===== config.mk =====
export PLATFORM = ihp-sg13g2
export DESIGN_NAME = bin2bcd_seq
export DESIGN_NICKNAME = d
export VERILOG_FILES = /design/src/rtl/bin2bcd_seq.sv
export SDC_FILE = /design/constraint.sdc
export NUM_CORES = 1
export LEC_CHECK = 0
export ABC_AREA = 1
export BUFFER_PORTS_ARGS = -buffer_cell sg13g2_buf_2
export CAP_MARGIN = 15
export CORE_ASPECT_RATIO = 1.1
export CORE_MARGIN = 30
export CORE_UTILIZATION = 55
export DETAILED_ROUTE_END_ITERATION = 10
export GPL_TIMING_DRIVEN = 0
export PLACE_DENSITY_LB_ADDON = 0.12
export SLEW_MARGIN = 20
export SYNTH_ARGS = -nofsm -noshare
export SYNTH_HDL_FRONTEND = slang
export SYNTH_SLANG_ARGS = --single-unit

===== constraint.sdc =====
create_clock -name clk -period 0.9 [get_ports clk]
set_input_delay 0.045 -clock clk [delete_from_list [all_inputs] [get_ports clk]]
set_output_delay 0.045 -clock clk [all_outputs]
set_load 0.05 [all_outputs]

===== src/rtl/bin2bcd_seq.sv =====
// Sequential double-dabble binary-to-BCD converter.
// Each clock in SHIFT does one add-3 correction followed by one left shift.
// A WIDTH-bit word needs WIDTH iterations to convert.
// Ports:
//   clk     - system clock, rising edge
//   rst_n   - asynchronous reset, active low
//   start   - conversion request; only sampled while idle
//   bin_in  - unsigned binary operand; captured on the accepting edge
//   busy    - high while a conversion is in progress
//   done    - one-cycle strobe; bcd_out has just been updated
//   bcd_out - packed BCD result; digit i sits in bits [4i+3:4i], digit 0 is units
module bin2bcd_seq #(
  parameter int unsigned WIDTH  = 8,
  parameter int unsigned DIGITS = 3
) (
  input  logic                  clk,
  input  logic                  rst_n,
  input  logic                  start,
  input  logic [WIDTH-1:0]      bin_in,
  output logic                  busy,
  output logic                  done,
  output logic [4*DIGITS-1:0]   bcd_out
);

  localparam int unsigned BCD_W = 4 * DIGITS;
  localparam int unsigned SCR_W = BCD_W + WIDTH;
  localparam int unsigned CNT_W = $clog2(WIDTH + 1);

  typedef enum logic [0:0] {
    IDLE  = 1'b0,
    SHIFT = 1'b1
  } state_e;

  state_e             state_q, state_d;
  logic [SCR_W-1:0]   scr_q, scr_d;
  logic [CNT_W-1:0]   cnt_q, cnt_d;
  logic               busy_q, busy_d;
  logic               done_q, done_d;
  logic [BCD_W-1:0]   bcd_q, bcd_d;

  logic [SCR_W-1:0]   corr;
  logic [SCR_W-1:0]   shifted;

  // Add-3 correction for one digit. Codes 10..15 cannot occur with legal DIGITS.
  function automatic logic [3:0] add3(input logic [3:0] d);
    logic [3:0] r;
    case (d)
      4'd0, 4'd1, 4'd2, 4'd3, 4'd4: r = d;
      4'd5, 4'd6, 4'd7, 4'd8, 4'd9: r = d + 4'd3;
      default:                      r = 4'd0;
    endcase
    return r;
  endfunction

  // Correct every BCD digit, then shift the whole scratch register left by one.
  always_comb begin
    corr = scr_q;
    for (int unsigned i = 0; i < DIGITS; i++) begin
      corr[WIDTH + 4*i +: 4] = add3(scr_q[WIDTH + 4*i +: 4]);
    end
    shifted = corr << 1;
  end

  // Next-state and registered-output logic.
  always_comb begin
    state_d = state_q;
    scr_d   = scr_q;
    cnt_d   = cnt_q;
    busy_d  = busy_q;
    done_d  = 1'b0;
    bcd_d   = bcd_q;
    case (state_q)
      IDLE: begin
        if (start) begin
          scr_d   = {BCD_W'(0), bin_in};
          cnt_d   = CNT_W'(WIDTH);
          busy_d  = 1'b1;
          state_d = SHIFT;
        end
      end
      SHIFT: begin
        scr_d = shifted;
        cnt_d = cnt_q - CNT_W'(1);
        // Final iteration: publish the BCD half of the shifted register.
        if (cnt_q == CNT_W'(1)) begin
          bcd_d   = shifted[SCR_W-1 -: BCD_W];
          done_d  = 1'b1;
          busy_d  = 1'b0;
          state_d = IDLE;
        end
      end
      default: begin
        state_d = IDLE;
        busy_d  = 1'b0;
      end
    endcase
  end

  // State and output registers.
  always_ff @(posedge clk or negedge rst_n) begin
    if (!rst_n) begin
      state_q <= IDLE;
      scr_q   <= '0;
      cnt_q   <= '0;
      busy_q  <= 1'b0;
      done_q  <= 1'b0;
      bcd_q   <= '0;
    end else begin
      state_q <= state_d;
      scr_q   <= scr_d;
      cnt_q   <= cnt_d;
      busy_q  <= busy_d;
      done_q  <= done_d;
      bcd_q   <= bcd_d;
    end
  end

  assign busy    = busy_q;
  assign done    = done_q;
  assign bcd_out = bcd_q;

endmodule


# Yosys cells after proc, flatten, opt, wreduce, memory -nomap -nowiden

Index checks and enable logic that the tools add are counted.

Flip-flop bits (word level): 39
Bits in latches: 0
Memory bits (writable): 0
Memory bits (read-only): 0
Output and inout bits: 14
Logic and storage cells: 67
Memories kept: 0

Add/sub/neg operators: 4
Multipliers: 0
Divide/modulo/power cells: 0
$lt $le $gt $ge: 0
Equality and inequality tests: 30
Shift operators: 0
Muxes and demuxes: 15
Bitwise gates (word level): 1
Reductions and logical operators: 11

Operators with widths:

| operator                                                               | count |
|---|---|
| 4-bit by 3-bit equality test with 1-bit output (second input constant) | 12 |
| 20-bit one-hot mux with 2 select lines                                 | 1 |
| 5-bit OR reduction                                                     | 6 |
| 4-bit by 2-bit equality test with 1-bit output (second input constant) | 6 |
| 4-bit equality test (second input constant)                            | 6 |
| 4-bit one-hot mux with 2 select lines                                  | 3 |
| 20-bit 2-to-1 mux                                                      | 1 |
| 4-bit by 1-bit equality test with 1-bit output (second input constant) | 4 |
| 4-bit zero test                                                        | 3 |
| 4-bit by 2-bit adder with 4-bit output (second input constant)         | 2 |
| 1-bit 2-to-1 mux                                                       | 6 |
| 3-bit one-hot mux with 2 select lines                                  | 1 |
| 4-bit 2-to-1 mux                                                       | 1 |
| 1-bit one-hot mux with 2 select lines                                  | 2 |
| 2-bit AND reduction                                                    | 2 |
| 4-bit by 1-bit subtractor with 4-bit output (second input constant)    | 1 |
| 3-bit by 2-bit adder with 3-bit output (second input constant)         | 1 |
| 2-bit by 1-bit != test with 1-bit output (second input constant)       | 1 |
| 2-bit != test (second input constant)                                  | 1 |
| 1-bit NOT                                                              | 1 |

# Longest topological paths before layout

Gate-level depths: netlist of run 1.

Word-level depth: 4
Depth in mapped cells: 8
Mapped depth without buffers: 8

# Worst setup path before layout of run 1

Ideal clock, no wire load.

Path type: register to register
From: register cnt_q[0]
To: register bcd_q[10] (netlist: bcd_out[10])
Arrival: 0.629 ns
Data required time: 0.777 ns
Slack: 0.148 ns
Cell stages (with the launch flop): 6
Period minus slack after synthesis: 0.752 ns
Cell sequence: dfrbpq_1 > inv_2 > nor2_1 > nor2b_2 > buf_8 > mux2_1

Cells in the longest elaborated chain, start to end: 2

RTL lines:

| what                                           | RTL line | source |
|---|---|---|
| start, declared                                | 36       | `logic [CNT_W-1:0] cnt_q, cnt_d;` |
| start signal, assigned                         | 111      | `cnt_q <= cnt_d;` |
| 4-bit by 1-bit equality test with 1-bit output | 85       | `if (cnt_q == CNT_W'(1)) begin` |
| 2-bit AND reduction (no line)                  | n/a      |  |
| end signal, assigned                           | 107      | `bcd_q <= '0;` |
| end signal, assigned                           | 114      | `bcd_q <= bcd_d;` |
| end, declared                                  | 39       | `logic [BCD_W-1:0] bcd_q, bcd_d;` |

No other way between the ends.
A chain may end at the register's enable or synchronous reset.

# Worst setup path after layout of run 1

From: register cnt_q[0]
To: register bcd_q[8] (netlist: bcd_out[8])

The elaborated chain is that of the path after synthesis.

==> flow_metrics.py, run 1 <==
metrics = {
    "status": {
        "status": "finished clean",
    },
    "global_routing": {
        "grt_max_degree": 9,
        "grt_overflow": 0,
        "grt_pass1_wl_um": 9300,
        "grt_antenna_before_repair": 0,
        "grt_use_total": 0.0453,
        "grt_pass1_vias": 1530,
    },
    "sta": {
        "period_share": 0.989,
        "drv_fanout": 0,
        "fin_ws_ps": 9.62,
        "maxSlewViolCount": 0,
        "setup-violations-final": 0,
        "finalHoldViolations": 0,
        "fin_skew_ps": 3.64,
        "rsz0062_at_grt": "true",
        "clock.fmax_mhz": 1120,
        "fin_crit_ps": 890,
        "slew_headroom": 0.906,
        "worst_pin_slew_ps": 236,
    },
    "route": {
        "antenna_left": 0,
        "viasPerCell": 5.61,
        "dr.pass1.iters": 4,
        "wire_per_inst_um": 23.3,
        "vias": 1464,
        "post-route-drc-count": 0,
        "drt_iter0_drc": 67,
        "totalWireLength_um": 6090,
    },
    "logic_synthesis": {
        "synth.avg_cell_area_um2": 16.3,
        "synth_nets": 212,
        "synth_commonest_cells": "nand2_1 (64), dfrbpq_1 (39), o21ai_1 (20)",
        "synth_top_area_share": 0.585,
        "yosysWarnings": 1,
        "synth_most_common_cell": "nand2_1",
        "synth-seq-area-share": 0.585,
        "syn-cell-area_mm2": 0.00327,
        "yosysUniqueCellTypes": 20,
        "synth.area.top_cells": "dfrbpq_1 (58%), nand2_1 (14%), o21ai_1 (5.6%), nand3_1 (4.4%), nor2_1 (3.3%)",
        "synth_ff_type": "dfrbpq_1",
        "ys_seq_elements": 39,
        "synthCells": 201,
        "yosys.area.top_type": "dfrbpq_1",
    },
    "floorplanning": {
        "nWellTaps": 0,
        "initial_core_util": 0.564,
        "dieHeight_um": 141,
        "ios": 25,
        "fp.dieW_um": 133,
        "core_mm2": 0.00579,
        "rows": 21,
        "dieArea_mm2": 0.0188,
    },
    "setup_path": {
        "cp.arrival_ps": 1000,
        "cpPeakStageDelay_ps": 180,
        "cp_max_fo": 4,
        "start_kind": "flop",
        "critPathKind": "reg2reg",
        "cp_cell_sequence": "inv_2 > nor2_1 > nor2b_2 > buf_8 > buf_2 > mux2_1",
        "cp_slowest_cell": "dfrbpq_1",
        "crit_required_ps": 1010,
        "reg2reg_slack_ps": 10,
        "cp_top_family": "buffers and inverters",
        "crit_buf_inv": 3,
        "cp-end-kind": "flop",
    },
    "hold_path": {
        "min_path_type": "in2reg",
    },
    "power": {
        "leakagePower_nw": 135,
        "powerDensity_mw_per_mm2": 1660,
        "ir_drop_mv": 13.5,
    },
    "flow_run": {
        "drv_cap": 0,
    },
    "clock_network": {
        "cts-root-buf": "buf_4",
        "clkTransAtPathRegs_ps": 40,
        "cts_max_level": 3,
        "worstSkewPairLatency_ps": 220,
        "clkSinkCount": 39,
        "cts_tree": "built",
        "cts_buffer_depth": 2,
        "numCtsBuffers": 9,
    },
    "final_layout": {
        "layout.cells.non_filler": 261,
        "drive_above_1_share": 0.249,
        "multiInputGateArea_mm2": 0.00114,
        "regArea_mm2": 0.00192,
        "fillers": 298,
        "n_antenna_cell": 0,
        "area_delta_synth_final_pct": 22.6,
        "fin_nets": 273,
    },
    "place": {
        "portBuffers": 24,
        "place_ws_ps": -304,
        "placed_cells_incl_taps": 237,
        "gp_congestion": 0.500,
        "hpwl_um": 4530,
    },
}
## what timing repair did
item / 4_1_cts / 5_1_grt
endpoints found under the hold margin: 2 / 1
hold buffers: 2 / 1
pin swaps: 1 / 1
setup buffers: 3 / 9
resized for setup: 17 / 17
endpoints found under the setup margin: 36 / 26
## stage by stage
step	hold WS, ps	util	instance area (µm²)	setup TNS [ps]	total power, mW
after floorplan	142	-	3270	0	5.00
after global placement	227	0.602	3490	0	5.49
after detailed placement	228	0.617	3570	-5420	5.62
after CTS	4.73	0.662	3840	0	6.48
after global routing	3.80	0.692	4010	-37.8	6.98
final	17.3	0.692	4010	0	6.64
## sequential cells by signal, indices dropped and copies added (netlist names)
name and count:
cnt_q 4, scr_q 20, state_q 1, busy 1
done 1, bcd_out 12
## kinds of logic (layout without fill, tap and decap cells)
family,after synthesis,count (layout),share of synthesized area
AOI/OAI and AO/OA,28,28,0.0788
muxes,3,3,0.0167
and+or+nand+nor,104,104,0.250
DFF,39,39,0.585
buffers and inverters,27,87,0.0694
## metal layers
metal | vias up | routed length (µm) | global-route usage
Metal3 | 22 | 2650 | 0.0707
Metal4 | 0 | 82 | 0
Metal5 | - | 0 | 0
Metal1 | 791 | - | -
Metal2 | 651 | 3360 | 0.115
## layout make-up
cell class / count / area share
Multi-Input combinational cell: 135 / 0.286
Inverter: 22 / 0.0358
Clock inverter: 1 / 0.00136
Buffer: 5 / 0.0254
Clock buffer: 9 / 0.0326
Sequential cell: 39 / 0.479
Timing Repair Buffer: 50 / 0.140
## tightest hold or removal path, delay by kind of cell
kind / cells / cell delay [ps]
simple gates: 2 / 90
buf+inv: 1 / 60
## power by group
| part | internal [mW] | total [mW] | switching (mW) |
|---|---|---|---|
| logic | 0.935 | 2.31 | 1.38 |
| registers | 3.33 | 3.58 | 0.251 |
| clock network | 0.369 | 0.749 | 0.380 |
| total | 4.63 | 6.64 | 2.01 |
## worst paths after layout
kind,start,endpoint,cells past startpoint
setup / recovery,cnt_q[0],bcd_out[8],6
setup reg to reg,cnt_q[0],bcd_out[8],6
hold / removal,bin_in[6],scr_q[6],3
max in group asynchronous,rst_n,bcd_out[0],3
hold reg to reg,scr_q[0],scr_q[0],2
min in group asynchronous,rst_n,cnt_q[2],2
## cells in the final DEF (no fill, tap or decap), drive strengths merged
| cell type | instances |
|---|---|
| a21o | 1 |
| a21oi | 7 |
| buf | 61 |
| dfrbpq | 39 |
| dlygate4sd3 | 3 |
| inv | 23 |
| mux2 | 3 |
| nand2 | 65 |
| nand2b | 2 |
| nand3 | 16 |
| nand3b | 3 |
| nor2 | 16 |
| nor2b | 1 |
| nor3 | 1 |
| o21ai | 20 |
Note: power is estimated with default switching activity, not from simulation.
==> inputs of run 2 (changes only) <==
Settings changed: GPL_TIMING_DRIVEN 0 to unset.
==> flow_metrics.py, run 2 (same netlist as run 1, synthesis figures left out) <==
metrics = {
    "setup_path": {
        "cp_top_family": "simple AND/OR/NAND/NOR gates",
        "cp_slowest_cell": "dfrbpq_1",
        "cp_cell_sequence": "inv_2 > nor2_1 > nor2b_2 > buf_8 > mux2_1",
        "cpPeakStageDelay_ps": 180,
        "critPathKind": "reg2reg",
        "cp_max_fo": 7,
        "crit_required_ps": 1010,
        "start_kind": "flop",
        "crit_buf_inv": 2,
        "cp-end-kind": "flop",
        "cp.arrival_ps": 970,
    },
    "power": {
        "powerDensity_mw_per_mm2": 1660,
        "ir_drop_mv": 8.81,
        "leakagePower_nw": 147,
    },
    "global_routing": {
        "grt_max_degree": 9,
        "grt_use_total": 0.0445,
        "grt_pass1_wl_um": 9210,
        "grt_antenna_before_repair": 0,
        "grt_overflow": 0,
        "grt_pass1_vias": 1473,
    },
    "final_layout": {
        "regArea_mm2": 0.00191,
        "regMostFlops": "scr_q",
        "layout_commonest_cell": "nand2_1",
        "layout_common_cells": "nand2_1 (63), dfrbpq_1 (37), buf_2 (29), o21ai_1 (20)",
        "n_antenna_cell": 0,
        "drive_above_1_share": 0.208,
        "fillers": 289,
        "largest_reg_flops": 20,
        "multiInputGateArea_mm2": 0.00113,
        "fin_nets": 267,
        "area_delta_synth_final_pct": 16.2,
        "layout.cells.non_filler": 255,
    },
    "clock_network": {
        "cts_buffer_depth": 2,
        "clkSinkCount": 39,
        "worstSkewPairLatency_ps": 230,
        "clkTransAtPathRegs_ps": 40,
        "cts-root-buf": "buf_4",
        "numCtsBuffers": 9,
        "cts_tree": "built",
        "cts_max_level": 3,
    },
    "route": {
        "viasPerCell": 5.65,
        "drt_iter0_drc": 44,
        "wl_metal4_um": 97,
        "metal2Wirelength_um": 3150,
        "totalWireLength_um": 5690,
        "wire_per_inst_um": 22.3,
        "wl_metal3_um": 2430,
        "post-route-drc-count": 0,
        "vias": 1440,
        "antenna_left": 0,
        "dr.pass1.iters": 4,
    },
    "sta": {
        "maxSlewViolCount": 0,
        "clock.fmax_mhz": 1170,
        "setup_tns_ps": 0,
        "fin_skew_ps": 3.25,
        "slew_headroom": 0.910,
        "period_share": 0.953,
        "setup-violations-final": 0,
        "drv_fanout": 0,
        "worst_pin_slew_ps": 225,
        "rsz0062_at_grt": "true",
        "finalHoldViolations": 0,
        "fin_crit_ps": 857,
    },
    "hold_path": {
        "min_path_type": "in2reg",
    },
    "place": {
        "hpwl_um": 4510,
        "portBuffers": 24,
        "gp_congestion": 0.499,
        "placed_cells_incl_taps": 237,
    },
    "floorplanning": {
        "core_mm2": 0.00579,
        "initial_core_util": 0.564,
        "dieHeight_um": 141,
        "ios": 25,
        "nWellTaps": 0,
        "fp.dieW_um": 133,
        "dieArea_mm2": 0.0188,
        "rows": 21,
    },
    "flow_run": {
        "drv_cap": 0,
    },
    "status": {
        "status": "finished clean",
    },
}
[run 2: worst register-to-register path: stages (launching register included)]
cell and delay (ps):
dfrbpq_1 180, inv_2 40, nor2_1 60, nor2b_2 180, buf_8 120, mux2_1 150
[run 2: per-layer routing]
| metal | vias up | GRT usage | part of all wire |
|---|---|---|---|
| Metal3 | 26 | 0.0703 | 0.43 |
| Metal4 | 2 | 0 | 0.017 |
| Metal1 | 783 | - | - |
| Metal2 | 629 | 0.112 | 0.55 |
| Metal5 | - | 0 | 0.00070 |
[run 2: cell type report]
| type | instances | share of cell area |
|---|---|---|
| Clock buffer | 9 | 0.0344 |
| Clock inverter | 1 | 0.00143 |
| Inverter | 22 | 0.0358 |
| Multi-Input combinational cell | 135 | 0.299 |
| Sequential cell | 39 | 0.504 |
| Timing Repair Buffer | 49 | 0.126 |
[run 2: worst paths after layout]
kind | start | end | slack (ps) | cells past startpoint
worst max-delay path | cnt_q[0] | bcd_out[10] | 40 | 5
worst max register to register | cnt_q[0] | bcd_out[10] | 40 | 5
min in group asynchronous | rst_n | scr_q[5] | 50 | 1
max in group asynchronous | rst_n | done | 530 | 3
worst min register to register | scr_q[9] | scr_q[9] | 300 | 2
worst min-delay path | bin_in[2] | scr_q[2] | 10 | 3
[run 2: power breakdown]
group / total, mW / internal (mW) / switching [mW]
Combinational: 2.01 / 0.698 / 1.31
Sequential: 3.57 / 3.32 / 0.249
Clock: 0.740 / 0.369 / 0.371
Total: 6.32 / 4.39 / 1.93
[run 2: metrics by stage]
stage	area, µm²	util	setup slack (ps)	hold slack (ps)	power (mW)
final	3800	0.656	42.7	14.9	6.32
after global routing	3800	0.656	-8.20	2.32	6.66
after CTS	3720	0.643	24.1	7.60	6.32
after detailed placement	3540	0.611	38.6	235	5.58
after global placement	3540	0.611	66.1	226	5.49
after floorplan	3270	-	148	142	5.00
[run 2: what timing repair did]
action / 4_1_cts / 5_1_grt
setup endpoints to repair: 0 / 20
setup buffers: 0 / 3
resized for setup: 0 / 7
hold endpoints to repair: 3 / 2
hold buffers: 3 / 2
==> inputs of run 3 (changes only) <==
Settings changed: BUFFER_PORTS_ARGS -buffer_cell sg13g2_buf_2 to unset, DONT_BUFFER_PORTS set to 1, GPL_ROUTABILITY_DRIVEN set to 0.
==> flow_metrics.py, run 3 (same netlist as run 1, synthesis figures left out) <==
metrics = {
    "clock_network": {
        "worstSkewPairLatency_ps": 220,
        "clkSinkCount": 39,
        "cts-root-buf": "buf_4",
        "cts_buffer_depth": 2,
        "cts_tree": "built",
        "clkTransAtPathRegs_ps": 40,
        "cts_max_level": 3,
        "numCtsBuffers": 9,
    },
    "global_routing": {
        "grt_use_total": 0.0401,
        "grt_pass1_wl_um": 8420,
        "grt_max_degree": 40,
        "grt_antenna_before_repair": 0,
        "grt_overflow": 0,
        "grt_pass1_vias": 1387,
    },
    "final_layout": {
        "layout_commonest_cell": "nand2_1",
        "area_delta_synth_final_pct": 16.0,
        "regMostFlops": "scr_q",
        "utilization": 0.654,
        "fin_area_mm2": 0.00379,
        "fin_nets": 254,
        "n_antenna_cell": 0,
        "layout_common_cells": "nand2_1 (64), dfrbpq_1 (38), o21ai_1 (20), buf_1 (18), inv_1 (17)",
        "drive_above_1_share": 0.120,
        "layout.cells.non_filler": 242,
        "largest_reg_flops": 20,
    },
    "setup_path": {
        "critical_path.most_common_cell": "buf_8",
        "cp_slowest_cell": "dfrbpq_1",
        "critPathLaunch": "cnt_q[1]",
        "crit_path_end": "bcd_out[10]",
        "crit_required_ps": 1010,
        "cpPeakStageDelay_ps": 180,
        "r2r_cells": 6,
        "cp-end-kind": "flop",
        "start_kind": "flop",
        "timing.rr.end": "bcd_out[10]",
        "cp.arrival_ps": 940,
        "cp_top_family": "buffers and inverters",
        "cp_cell_sequence": "inv_1 > nand3b_1 > nor2b_2 > buf_8 > buf_8 > mux2_1",
        "reg2reg_slack_ps": 60,
        "cp_max_fo": 6,
        "cp_num_cells": 6,
        "critPathKind": "reg2reg",
        "r2r-start": "cnt_q[1]",
        "crit_buf_inv": 3,
    },
    "route": {
        "wl_metal3_um": 2250,
        "viasPerCell": 5.75,
        "totalWireLength_um": 5240,
        "wire_per_inst_um": 21.7,
        "post-route-drc-count": 0,
        "dr.pass1.iters": 4,
        "metal2Wirelength_um": 2890,
        "antenna_left": 0,
        "drt_iter0_drc": 89,
        "vias": 1392,
        "wl_metal4_um": 106,
    },
    "place": {
        "portBuffers": 0,
        "place_ws_ps": 37.0,
        "placed_cells_incl_taps": 221,
        "dpl_cell_area_mm2": 0.00339,
        "hpwl_um": 3970,
    },
    "sta": {
        "rsz0062_at_grt": "false",
        "setup_tns_ps": 0,
        "slew_headroom": 0.906,
        "fin_ws_ps": 64.6,
        "fin_skew_ps": 3.90,
        "worst_pin_slew_ps": 236,
        "setup-violations-final": 0,
        "finalHoldViolations": 0,
        "period_share": 0.928,
        "clock.fmax_mhz": 1200,
        "drv_fanout": 1,
        "maxSlewViolCount": 0,
        "fin_crit_ps": 835,
    },
    "floorplanning": {
        "fp.dieW_um": 133,
        "nWellTaps": 0,
        "initial_core_util": 0.564,
        "rows": 21,
        "ios": 25,
        "dieArea_mm2": 0.0188,
        "core_mm2": 0.00579,
        "dieHeight_um": 141,
    },
    "status": {
        "violations": "fanout limit",
        "status": "finished with violations",
    },
    "power": {
        "powerDensity_mw_per_mm2": 1660,
        "leakagePower_nw": 152,
        "ir_drop_mv": 11.0,
    },
    "hold_path": {
        "min_path_type": "in2async",
    },
    "flow_run": {
        "drv_cap": 0,
    },
}
==> run 3: cell types whose count changed in the layout (fill, tap and decap cells not counted) <==
cell / delta
dfrbpq_2: -1
buf_8: +4
buf_16: +1
inv_2: -1
nand2_1: +1
nor2_1: -1
dfrbpq_1: +1
buf_1: +5
buf_2: -27
inv_1: +1
nor2_2: +1
nand2_2: -1
dlygate4sd3_1: +4
==> run 3: metrics by stage <==
stage / hold WS [ps] / total power, mW
3_5_place_dp: 165 / 5.46
2_1_floorplan: 142 / 5.00
5_1_grt: 7.93 / 6.62
4_1_cts: -65.8 / 6.22
3_3_place_gp: 164 / 5.40
6_report: 31.2 / 6.29
==> run 3: final cells by class <==
| class | count | area (µm²) |
|---|---|---|
| clock buffers | 9 | 131 |
| clock inverters | 1 | 5.44 |
| fillers | 277 | 2000 |
| inverters | 22 | 134 |
| multi-input cells | 135 | 1130 |
| flip-flops and latches | 39 | 1910 |
| repair buffers | 36 | 474 |
==> run 3: metal layers <==
metal	share of wire	GRT usage
Metal2	0.55	0.102
Metal4	0.020	0.000739
Metal3	0.43	0.0622
Metal5	0	0
==> run 3: how the worst min path moves through the flow <==
stage                         start          to  slack, ps  cells after the start
after floorplan               rst_n  bcd_out[0]        140                      0
after global placement    bin_in[0]    scr_q[0]        160                      2
after detailed placement      rst_n    cnt_q[3]        170                      0
after CTS                     rst_n    cnt_q[2]        -70                      0
after global routing          rst_n    cnt_q[2]          8                      1
final                         rst_n    cnt_q[2]         30                      1
==> run 3: worst register-to-register path: stages (launching register included) <==
cell and delay, ps:
dfrbpq_1 180, inv_1 40, nand3b_1 100, nor2b_2 80
buf_8 90, buf_8 80, mux2_1 150
==> run 3: what timing repair did <==
action / 4_1_cts / 5_1_grt
gates resized for setup: 0 / 7
setup buffers: 0 / 1
hold buffers: 9 / 1
hold endpoints to repair: 48 / 39
endpoints found under the setup margin: 0 / 11
==> run 3: report_power, final <==
part	internal (mW)	switching, mW
combinational	0.698	1.27
sequential	3.32	0.268
clock	0.369	0.373
